--- src/rtl/cdb_arbiter.sv ---
// CDB arbiter: grants up to NUM_CDB of NUM_REQ early-tag-broadcast requesters per cycle,
// round-robin with escalation for requesters denied STARVE_LIMIT consecutive cycles.
module cdb_arbiter #(
    parameter int NUM_REQ      = 4,
    parameter int NUM_CDB      = 2,
    parameter int STARVE_LIMIT = 3
) (
    input  logic                               clock,
    input  logic                               reset_n,
    input  logic [NUM_REQ-1:0]                 req,
    input  logic                               flush,
    output logic [NUM_REQ-1:0]                 gnt,
    output logic [NUM_CDB-1:0]                 bcast_valid,
    output logic [NUM_CDB*$clog2(NUM_REQ)-1:0] bcast_sel,
    output logic [NUM_REQ-1:0]                 starving
);

    localparam int IW = $clog2(NUM_REQ);
    localparam int CW = $clog2(STARVE_LIMIT + 1);
    localparam int SW = $clog2(NUM_CDB + 1);
    localparam logic [CW-1:0] LIMIT = CW'(STARVE_LIMIT);

    logic [IW-1:0]         rr_ptr_q, rr_ptr_d;
    logic [CW-1:0]         wait_q [NUM_REQ];
    logic [CW-1:0]         wait_d [NUM_REQ];
    logic [NUM_CDB-1:0]    bv_q, bv_d;
    logic [NUM_CDB*IW-1:0] sel_q, sel_d;
    logic [NUM_REQ-1:0]    starv_q, starv_d;
    logic [NUM_REQ-1:0]    gnt_c;

    // Pass 0 admits only saturated requesters, pass 1 fills remaining ports; both
    // scan from rr_ptr so escalated requesters also rotate among themselves.
    always_comb begin
        logic [IW-1:0] idx;
        logic [SW-1:0] nsel;
        gnt_c    = '0;
        bv_d     = '0;
        sel_d    = '0;
        rr_ptr_d = rr_ptr_q;
        idx      = '0;
        nsel     = '0;
        if (reset_n && !flush) begin
            for (int unsigned pass = 0; pass < 2; pass++) begin
                for (int unsigned off = 0; off < NUM_REQ; off++) begin
                    idx = IW'((32'(rr_ptr_q) + off) % NUM_REQ);
                    if (req[idx] && !gnt_c[idx] && nsel < SW'(NUM_CDB) &&
                        (pass == 1 || wait_q[idx] == LIMIT)) begin
                        gnt_c[idx] = 1'b1;
                        for (int unsigned j = 0; j < NUM_CDB; j++) begin
                            if (nsel == SW'(j)) begin
                                bv_d[j]          = 1'b1;
                                sel_d[j*IW +: IW] = idx;
                            end
                        end
                        nsel     = nsel + 1'b1;
                        rr_ptr_d = (32'(idx) == NUM_REQ - 1) ? '0 : idx + 1'b1;
                    end
                end
            end
        end
    end

    always_comb begin
        for (int unsigned i = 0; i < NUM_REQ; i++) begin
            wait_d[i] = '0;
            if (!flush && req[i] && !gnt_c[i]) begin
                wait_d[i] = (wait_q[i] == LIMIT) ? LIMIT : wait_q[i] + 1'b1;
            end
            starv_d[i] = (wait_d[i] == LIMIT);
        end
    end

    always_ff @(posedge clock or negedge reset_n) begin
        if (!reset_n) begin
            rr_ptr_q <= '0;
            bv_q     <= '0;
            sel_q    <= '0;
            starv_q  <= '0;
            for (int unsigned i = 0; i < NUM_REQ; i++) begin
                wait_q[i] <= '0;
            end
        end else begin
            rr_ptr_q <= rr_ptr_d;
            bv_q     <= bv_d;
            sel_q    <= sel_d;
            starv_q  <= starv_d;
            for (int unsigned i = 0; i < NUM_REQ; i++) begin
                wait_q[i] <= wait_d[i];
            end
        end
    end

    assign gnt         = gnt_c;
    assign bcast_valid = bv_q;
    assign bcast_sel   = sel_q;
    assign starving    = starv_q;

endmodule
--- config.mk ---
export PLATFORM = asap7
export DESIGN_NAME = cdb_arbiter
export DESIGN_NICKNAME = d
export VERILOG_FILES = /design/src/rtl/cdb_arbiter.sv
export SDC_FILE = /design/constraint.sdc
export NUM_CORES = 1
export LEC_CHECK = 0
export BUFFER_PORTS_ARGS = -buffer_cell BUFx2_ASAP7_75t_R
export CAP_MARGIN = 20
export CORE_MARGIN = 0.75
export CORE_UTILIZATION = 41
export CORNER = WC
export CTS_BUF_LIST = BUFx4_ASAP7_75t_R
export DETAILED_ROUTE_END_ITERATION = 12
export GPL_TIMING_DRIVEN = 0
export PLACE_DENSITY_LB_ADDON = 0.2
export SETUP_SLACK_MARGIN = 15.0
export SYNTH_ARGS = -nofsm -noshare
export SYNTH_HDL_FRONTEND = slang
export SYNTH_SLANG_ARGS = --single-unit
--- constraint.sdc ---
# times in ps, capacitances in fF
create_clock -name clock -period 1190 [get_ports clock]
set_clock_uncertainty 10 [all_clocks]
set_input_delay 297.5 -clock clock [delete_from_list [all_inputs] [get_ports clock]]
set_output_delay 297.5 -clock clock [all_outputs]
set_load 1 [all_outputs]
==> results.json, run 1 <==
{
  "outcome": "finished, final reports clean",
  "hold_violations": 0,
  "place_congestion": 0.611,
  "clk_pin_slew_ps": 34,
  "synth_comb_area_leader": "compound AO/OA/AOI/OAI gates",
  "vias": 3139,
  "period_needed_ps": 1165,
  "highest_layer": "M5",
  "cp_num_buf_inv": 4,
  "synth_top_cell_by_area": "DFFASRHQNx1",
  "drtIter0Drc": 157,
  "r2r-start": "rr_ptr_q[0]",
  "drc_errors": 0,
  "min_path_type": "flop to flop",
  "maxSlewViolCount": 0,
  "critPathRequiredTime_ps": 883,
  "tightestPinTransition_ps": 184,
  "critPathArrivalTime_ps": 858,
  "setup_viol": 0,
  "setup.worst_path.start_class": "input port",
  "grt_pass1_vias": 2739,
  "stdcell_area_um2": 43.9,
  "grt_start_max_net_pins": 24,
  "syn2layout_area_growth_pct": 12.9,
  "yosys_warnings": 1,
  "rsz0062_at_grt": "yes",
  "cts.sink_count": 20,
  "grt_usage_pct": 8.73,
  "timing.fmax_mhz": 858,
  "io_pins": 21,
  "m3WireLength_um": 431,
  "clk_path_buf_depth": 2,
  "cp_max_fo": 8,
  "place.port_buffers": 19,
  "routed_wl_um": 879,
  "die_h_um": 11.2,
  "drtPass1Iterations": 4,
  "drive_gt1_share_pct": 43.5,
  "ys_types": 42,
  "crit_start": "req[3]",
  "ys_seq_area_share_pct": 19.5,
  "yosys.area_share.simple_pct": 25.2,
  "synth_xor_area_share_pct": 0.824,
  "cp_num_cells": 11,
  "reg2reg_slack_ps": 394,
  "synth_area_um2": 38.9,
  "critical-path-top-delay-family": "compound AO/OA/AOI/OAI gates",
  "async_flop_share_pct": 100,
  "p_per_area_nw_per_um2": 4930,
  "start_util_pct": 42.4,
  "fin_setup_tns_ps": 0,
  "ys_ff_latch": 20,
  "design.core.area_um2": 91.9,
  "crit_end": "gnt[3]",
  "finalCritPeriodShare_pct": 97.9,
  "antenna_left": 0,
  "grt_first_pass_wirelength_um": 1420,
  "p_leak_nw": 453,
  "post_drt_wl_per_cell_um": 2.08,
  "r2r_end": "rr_ptr_q[1]",
  "worstRegToRegCells": 12,
  "cts_tree": "built",
  "fp.dieW_um": 11.2,
  "maxCapViolations": 0,
  "synthFlopType": "DFFASRHQNx1",
  "maxSlewHeadroom_pct": 42.5,
  "path_cells": "BUFx2 > INVx1 > OA211x2 > OR4x2 > OR3x2 > AO221x1 > AO21x2 > OA33x2 > AO21x1 > INVx1 > BUFx2",
  "fp-row-count": 35,
  "m4_length_um": 83,
  "crit_type": "input port to output port",
  "dpl.hpwl_um": 685,
  "synth_adder_area_share_pct": 0,
  "synth_cells": 306,
  "cts_buffers": 3,
  "cts_root_buf": "BUFx4",
  "placed_cell_area_um2": 43.2,
  "die-area_um2": 126,
  "nets": 360,
  "cpPeakStageDelay_ps": 89,
  "clock_latency_ps": 74,
  "n_antenna_cell": 0,
  "wirelength_m2_um": 349,
  "vdd_ir_drop_max_v": 0.00107,
  "overflow": 0,
  "cp-end-kind": "output port",
  "yosys-top-cells-area": "DFFASRHQNx1 (19%), AO211x2 (7.8%), OA211x2 (6.0%)",
  "power.total_mw": 0.217,
  "fillCellCount": 494,
  "synth_compound_area_share_pct": 43.6,
  "viasPerCell": 7.44,
  "synth.avg_cell_area_um2": 0.127,
  "ctsHoldBuffers": 0,
  "cts_max_level": 1,
  "netlist.area_leader.share_pct": 19.5,
  "worst_path_max_delay_cell": "OR4x2"
}
metal layers:
layer  track usage [%]  vias to the layer above
M5                1.64                        0
M7                   0                        -
M6                   0                        0
M4               0.743                       19
M3                17.6                      198
M1                   -                     1205
M2                22.2                     1717
tightest hold or removal path: stages (launching register included):
cell	delay, ps
DFFASRHQNx1	96
OR3x1	33
NOR2x1	13
per-stage QoR:
step	utilization, %	hold WS (ps)	setup WS, ps	cells
after floorplan	-	96.2	82.8	325
after global placement	47.0	105	14.2	414
after detailed placement	47.0	103	11.3	414
after CTS	47.4	106	18.9	418
after global routing	47.8	113	10.4	422
final	47.8	106	24.6	422
how the worst min path moves through the flow:
stage,startpoint,to,cells after the start
after global routing,wait_q[7],starving[0],2
after detailed placement,wait_q[7],starving[0],2
after floorplan,wait_q[7],starving[0],2
after global placement,wait_q[7],starving[0],2
final,wait_q[7],starving[0],2
after CTS,wait_q[7],starving[0],2
cell usage after synthesis (9+ instances only):
library cell,instances
AO21x1,18
INVx1,27
OA21x2,17
NOR2x1,15
OA211x2,20
DFFASRHQNx1,20
NAND2x1,25
BUFx2,11
AO211x2,13
AND2x2,25
AND4x1,10
AO221x1,9
logic make-up (layout without fill, tap and decap cells):
kind of cell,Yosys count,in the layout
AO/OA/AOI/OAI,122,122
flip-flops,20,20
AND/OR/NAND/NOR,105,105
other,1,20
XOR/XNOR,2,2
buffers and inverters,56,83
sequential cells by signal, summed over array words and instances, names as in the netlist:
register / cells
bcast_sel: 4
starving: 4
bcast_valid: 2
wait_q: 8
rr_ptr_q: 2
layout by cell type (no fill, tap or decap), drive strengths merged, types with 4 or more instances in the layout:
cell type   n
AND2       25
AND3        8
AND4       10
AO21       19
AO211      13
AO221       9
AO32        4
AOI21       8
AOI211      8
AOI221      5
BUF        53
DFFASRHQN  20
INV        30
NAND2      25
NOR2       15
NOR3        4
OA21       17
OA211      20
OAI21       4
OR2         5
OR3         6
OR4         6
TIEHI      20
timing repair:
action | 4_1_cts | 5_1_grt
resized for setup | 1 | 2
setup endpoints to repair | 3 | 3
setup buffers | 0 | 4
pin swaps | 0 | 0
power breakdown:
| group | leakage [nW] | switching (mW) | internal [mW] |
|---|---|---|---|
| Sequential | 40.1 | 0.00273 | 0.0164 |
| Clock | 6.01 | 0.00475 | 0.00384 |
| Combinational | 406 | 0.102 | 0.0869 |
final cells by class:
class | instances | area (um^2) | area share, %
repair buffers | 23 | 1.69 | 3.85
clock buffers | 3 | 0.306 | 0.697
plain buffers | 27 | 2.90 | 6.60
tie cells | 20 | 0.875 | 1.99
multi-input cells | 229 | 27.2 | 61.8
well taps | 70 | 2.04 | 4.64
clock inverters | 1 | 0.0729 | 0.166
flip-flops and latches | 20 | 7.58 | 17.3
inverters | 29 | 1.31 | 2.99
Power figures use the tool's default switching activity.
==> run 2, diff against run 1 <==
- MAX_ROUTING_LAYER: default -> M5
==> results.json, run 2 (synthesized netlist as in run 1, its figures left out) <==
{
  "cts_max_level": 1,
  "period_needed_ps": 1165,
  "design.core.area_um2": 91.9,
  "timing.fmax_mhz": 858,
  "final_common_cell": "BUFx2",
  "fin_setup_tns_ps": 0,
  "top_register": "wait_q",
  "finalCritPeriodShare_pct": 97.9,
  "crit_type": "input port to output port",
  "post_drt_wl_per_cell_um": 2.09,
  "path_cells": "BUFx2 > INVx1 > OA211x2 > OR4x2 > OR3x2 > AO221x1 > AO21x2 > OA33x2 > AO21x1 > INVx1 > BUFx2",
  "reg2reg_slack_ps": 413,
  "vdd_ir_drop_max_v": 0.00107,
  "clock_latency_ps": 75,
  "crit_end": "gnt[3]",
  "fp-row-count": 35,
  "place_congestion": 0.662,
  "cts_tree": "built",
  "grt_usage_pct": 11.4,
  "crit_start": "req[3]",
  "cts.sink_count": 20,
  "grt_start_max_net_pins": 24,
  "grt_pass1_vias": 2751,
  "placedCellCount": 414,
  "routed_wl_um": 884,
  "place.port_buffers": 19,
  "drc_errors": 0,
  "drive_gt1_share_pct": 43.5,
  "maxSlewViolCount": 0,
  "fp.dieW_um": 11.2,
  "placed_cell_area_um2": 43.2,
  "cts_buffers": 3,
  "maxSlewHeadroom_pct": 44.5,
  "clk_pin_slew_ps": 35,
  "outcome": "finished, final reports clean",
  "min_path_type": "flop to flop",
  "critical-path-top-delay-family": "compound AO/OA/AOI/OAI gates",
  "ctsHoldBuffers": 0,
  "dpl.hpwl_um": 685,
  "start_util_pct": 42.4,
  "largest_reg_flops": 8,
  "nets": 360,
  "setup_viol": 0,
  "io_pins": 21,
  "r2r-start": "rr_ptr_q[0]",
  "cp_num_buf_inv": 4,
  "drtPass1Iterations": 4,
  "n_antenna_cell": 0,
  "critPathArrivalTime_ps": 858,
  "cp_num_cells": 11,
  "tightestPinTransition_ps": 178,
  "vias": 3134,
  "antenna_left": 0,
  "cts_root_buf": "BUFx4",
  "die-area_um2": 126,
  "viasPerCell": 7.43,
  "p_per_area_nw_per_um2": 4930,
  "cp-end-kind": "output port",
  "grt_first_pass_wirelength_um": 1430,
  "r2r_end": "wait_q[5]",
  "critPathRequiredTime_ps": 883,
  "maxCapViolations": 0,
  "drtIter0Drc": 130,
  "cpPeakStageDelay_ps": 90,
  "finish.utilization_pct": 47.8,
  "worstRegToRegCells": 13,
  "p_leak_nw": 452,
  "stdcell_area_um2": 43.9,
  "instances_no_fill": 422,
  "worst_path_max_delay_cell": "OR4x2",
  "hold_violations": 0,
  "cp_max_fo": 8,
  "clk_path_buf_depth": 2,
  "overflow": 0,
  "setup.worst_path.start_class": "input port",
  "syn2layout_area_growth_pct": 12.9,
  "die_h_um": 11.2,
  "layout_common_cells": "BUFx2 (32), INVx1 (27), AND2x2 (25), NAND2x1 (25)",
  "rsz0062_at_grt": "yes"
}
==> run 2: changes by cell type in the layout (fill, tap and decap cells not counted) <==
cell / delta
BUFx3: -1
BUFx2: +1
==> run 2: what timing repair did <==
item | CTS | global route
endpoints found under the setup margin | 3 | 3
gates resized for setup | 1 | 2
setup buffers | 0 | 4
==> run 2: power breakdown <==
| part | total (mW) | switching, mW | internal (mW) |
|---|---|---|---|
| clock | 0.00869 | 0.00484 | 0.00384 |
| sequential | 0.0192 | 0.00273 | 0.0164 |
| combinational | 0.189 | 0.101 | 0.0867 |
==> run 2: how the worst min path moves through the flow <==
stage,to,slack (ps),from,depth (start not counted)
2_1_floorplan,starving[0],96,wait_q[7],2
3_3_place_gp,starving[0],105,wait_q[7],2
3_5_place_dp,starving[0],103,wait_q[7],2
4_1_cts,starving[0],106,wait_q[7],2
5_1_grt,starving[0],113,wait_q[7],2
6_report,starving[0],107,wait_q[7],2
==> run 2: area by class of cell <==
class	instances	area (um^2)
multi-input cells	229	27.2
repair buffers	23	1.68
inverters	29	1.31
clock inverters	1	0.0729
clock buffers	3	0.306
tie cells	20	0.875
flip-flops and latches	20	7.58
fillers	495	47.9
plain buffers	27	2.90
well taps	70	2.04
==> run 2: through the flow <==
step | worst slack, ps | hold WS [ps] | total power [mW]
5_1_grt | 10.4 | 113 | 0.225
4_1_cts | 18.8 | 106 | 0.211
2_1_floorplan | 82.8 | 96.2 | 0.178
3_5_place_dp | 11.2 | 103 | 0.202
3_3_place_gp | 14.1 | 105 | 0.202
6_report | 24.7 | 107 | 0.216
==> run 2: metal layers <==
layer / global-route usage [%] / part of all wire, % / routed length (um)
M7: - / 0 / 0
M6: - / 0 / 0
M5: 1.81 / 1.6 / 14
M4: 0.743 / 8.7 / 77
M3: 17.5 / 49 / 436
M2: 22.3 / 40 / 355
==> run 2: worst register-to-register path, stage delays in order, from the launching register on <==
cell         delay [ps]
DFFASRHQNx1         128
INVx2                52
AND2x2               61
AOI221x1             96
OA21x2               65
BUFx4f               37
OA21x2               39
BUFx3                39
OA21x2               51
AO31x2               35
AOI221x1             32
BUFx2                43
OA211x2              40
BUFx3                25
==> run 3, diff against run 2 <==
==> constraint.sdc (replaced) <==
# times in ps, capacitances in fF
create_clock -name clock -period 1190 [get_ports clock]
set_clock_uncertainty 10 [all_clocks]
set_input_delay 238 -clock clock [delete_from_list [all_inputs] [get_ports clock]]
set_output_delay 238 -clock clock [all_outputs]
set_load 1 [all_outputs]
==> results.json, run 3 (synthesized netlist as in run 1, its figures left out) <==
{
  "die_h_um": 11.2,
  "maxSlewViolCount": 0,
  "clk_pin_slew_ps": 35,
  "cts_max_level": 1,
  "grt_usage_pct": 11.4,
  "cts_setup_buffers": 0,
  "post-place-ws_ps": 130,
  "worst_slack_ps": 127,
  "multi_input_area_um2": 27.1,
  "fp.dieW_um": 11.2,
  "worst_path_max_delay_cell": "OA33x2",
  "clock_latency_ps": 75,
  "n_antenna_cell": 0,
  "die-area_um2": 126,
  "start_util_pct": 42.4,
  "critPathArrivalTime_ps": 815,
  "cts_buffers": 3,
  "cp_max_fo": 10,
  "final_common_cell": "BUFx2",
  "setup.worst_path.start_class": "input port",
  "cts_root_buf": "BUFx4",
  "fillCellCount": 493,
  "cts_resized": 0,
  "stdcell_area_um2": 43.6,
  "setup_viol": 0,
  "overflow": 0,
  "worstRegToRegCells": 12,
  "min_path_type": "flop to flop",
  "timing.fmax_mhz": 941,
  "grt_pass1_vias": 2751,
  "vias": 3181,
  "antenna_left": 0,
  "syn2layout_area_growth_pct": 11.9,
  "ctsHoldBuffers": 0,
  "rsz0062_at_grt": "no",
  "finalCritPeriodShare_pct": 89.3,
  "post_drt_wl_per_cell_um": 2.12,
  "fp-row-count": 35,
  "instances_no_fill": 418,
  "power.total_mw": 0.213,
  "viasPerCell": 7.61,
  "path_cells": "BUFx2 > NAND2x1 > OA211x2 > OR4x1 > BUFx2 > AO31x2 > BUFx2 > AO21x1 > AO21x2 > OA33x2 > AO21x1 > INVx1 > BUFx2",
  "routed_wl_um": 888,
  "outcome": "finished, final reports clean",
  "finish.utilization_pct": 47.4,
  "io_pins": 21,
  "cpPeakStageDelay_ps": 64,
  "maxSlewHeadroom_pct": 42.5,
  "placed_cell_area_um2": 43.2,
  "period_needed_ps": 1063,
  "maxCapViolations": 0,
  "hold_depth": 2,
  "drc_errors": 0,
  "design.core.area_um2": 91.9,
  "grt_first_pass_wirelength_um": 1430,
  "hold_violations": 0,
  "grt_start_max_net_pins": 24,
  "tightestPinTransition_ps": 184,
  "place_congestion": 0.662,
  "p_leak_nw": 446,
  "crit_type": "input port to output port",
  "place.port_buffers": 19,
  "top_register": "wait_q",
  "p_per_area_nw_per_um2": 4890,
  "cts_tree": "built",
  "vdd_ir_drop_max_v": 0.00103,
  "cp_common_cell": "BUFx2",
  "cp-end-kind": "output port",
  "cts.sink_count": 20,
  "drive_gt1_share_pct": 42.5,
  "drtIter0Drc": 124,
  "drtPass1Iterations": 4,
  "hold_ws_ps": 107,
  "dpl.hpwl_um": 685,
  "nets": 356,
  "placedCellCount": 414,
  "clk_path_buf_depth": 2,
  "layout_common_cells": "BUFx2 (30), INVx1 (27), AND2x2 (25), NAND2x1 (25)",
  "regArea_um2": 7.58,
  "largest_reg_flops": 8,
  "fin_setup_tns_ps": 0,
  "critPathRequiredTime_ps": 942
}
## run 3: changes by cell type in the layout (fill, tap and decap cells not counted)
cell,previous run,this run
BUFx2,32,30
NOR2x1,14,15
BUFx3,9,7
NOR2x2,1,0
## run 3: path summary, 6_finish.rpt
path | from | endpoint | slack, ps
max reg2reg | rr_ptr_q[0] | wait_q[2] | 420
min | wait_q[7] | starving[0] | 107
min reg2reg | wait_q[7] | starving[0] | 107
min in group asynchronous | reset_n | wait_q[1] | 168
max | req[2] | gnt[3] | 127
max in group asynchronous | reset_n | bcast_valid[1] | 963
## run 3: critical path, delay by kind of cell
kind                   cells  cell delay (ps)
AO/OA/AOI/OAI              6              303
buffers and inverters      5              192
AND/OR/NAND/NOR            2               76
## run 3: report_power, final
part	internal [mW]	switching (mW)
registers	0.0164	0.00274
logic	0.0840	0.101
clock network	0.00384	0.00482
total	0.104	0.108
## run 3: final cells by class
type                    count  area share [%]
well taps                  70            4.69
plain buffers              27            6.60
repair buffers             19            3.18
clock inverters             1           0.167
flip-flops and latches     20            17.4
tie cells                  20            2.01
clock buffers               3           0.703
inverters                  29            3.01
multi-input cells         229            62.2
## run 3: layer usage
| metal | up-vias | global-route usage, % | routed length (um) |
|---|---|---|---|
| M7 | - | - | 0 |
| M6 | 0 | - | 0 |
| M5 | 0 | 1.81 | 13 |
| M4 | 16 | 0.743 | 80 |
| M3 | 212 | 17.5 | 436 |
| M2 | 1756 | 22.3 | 358 |
| M1 | 1197 | - | - |
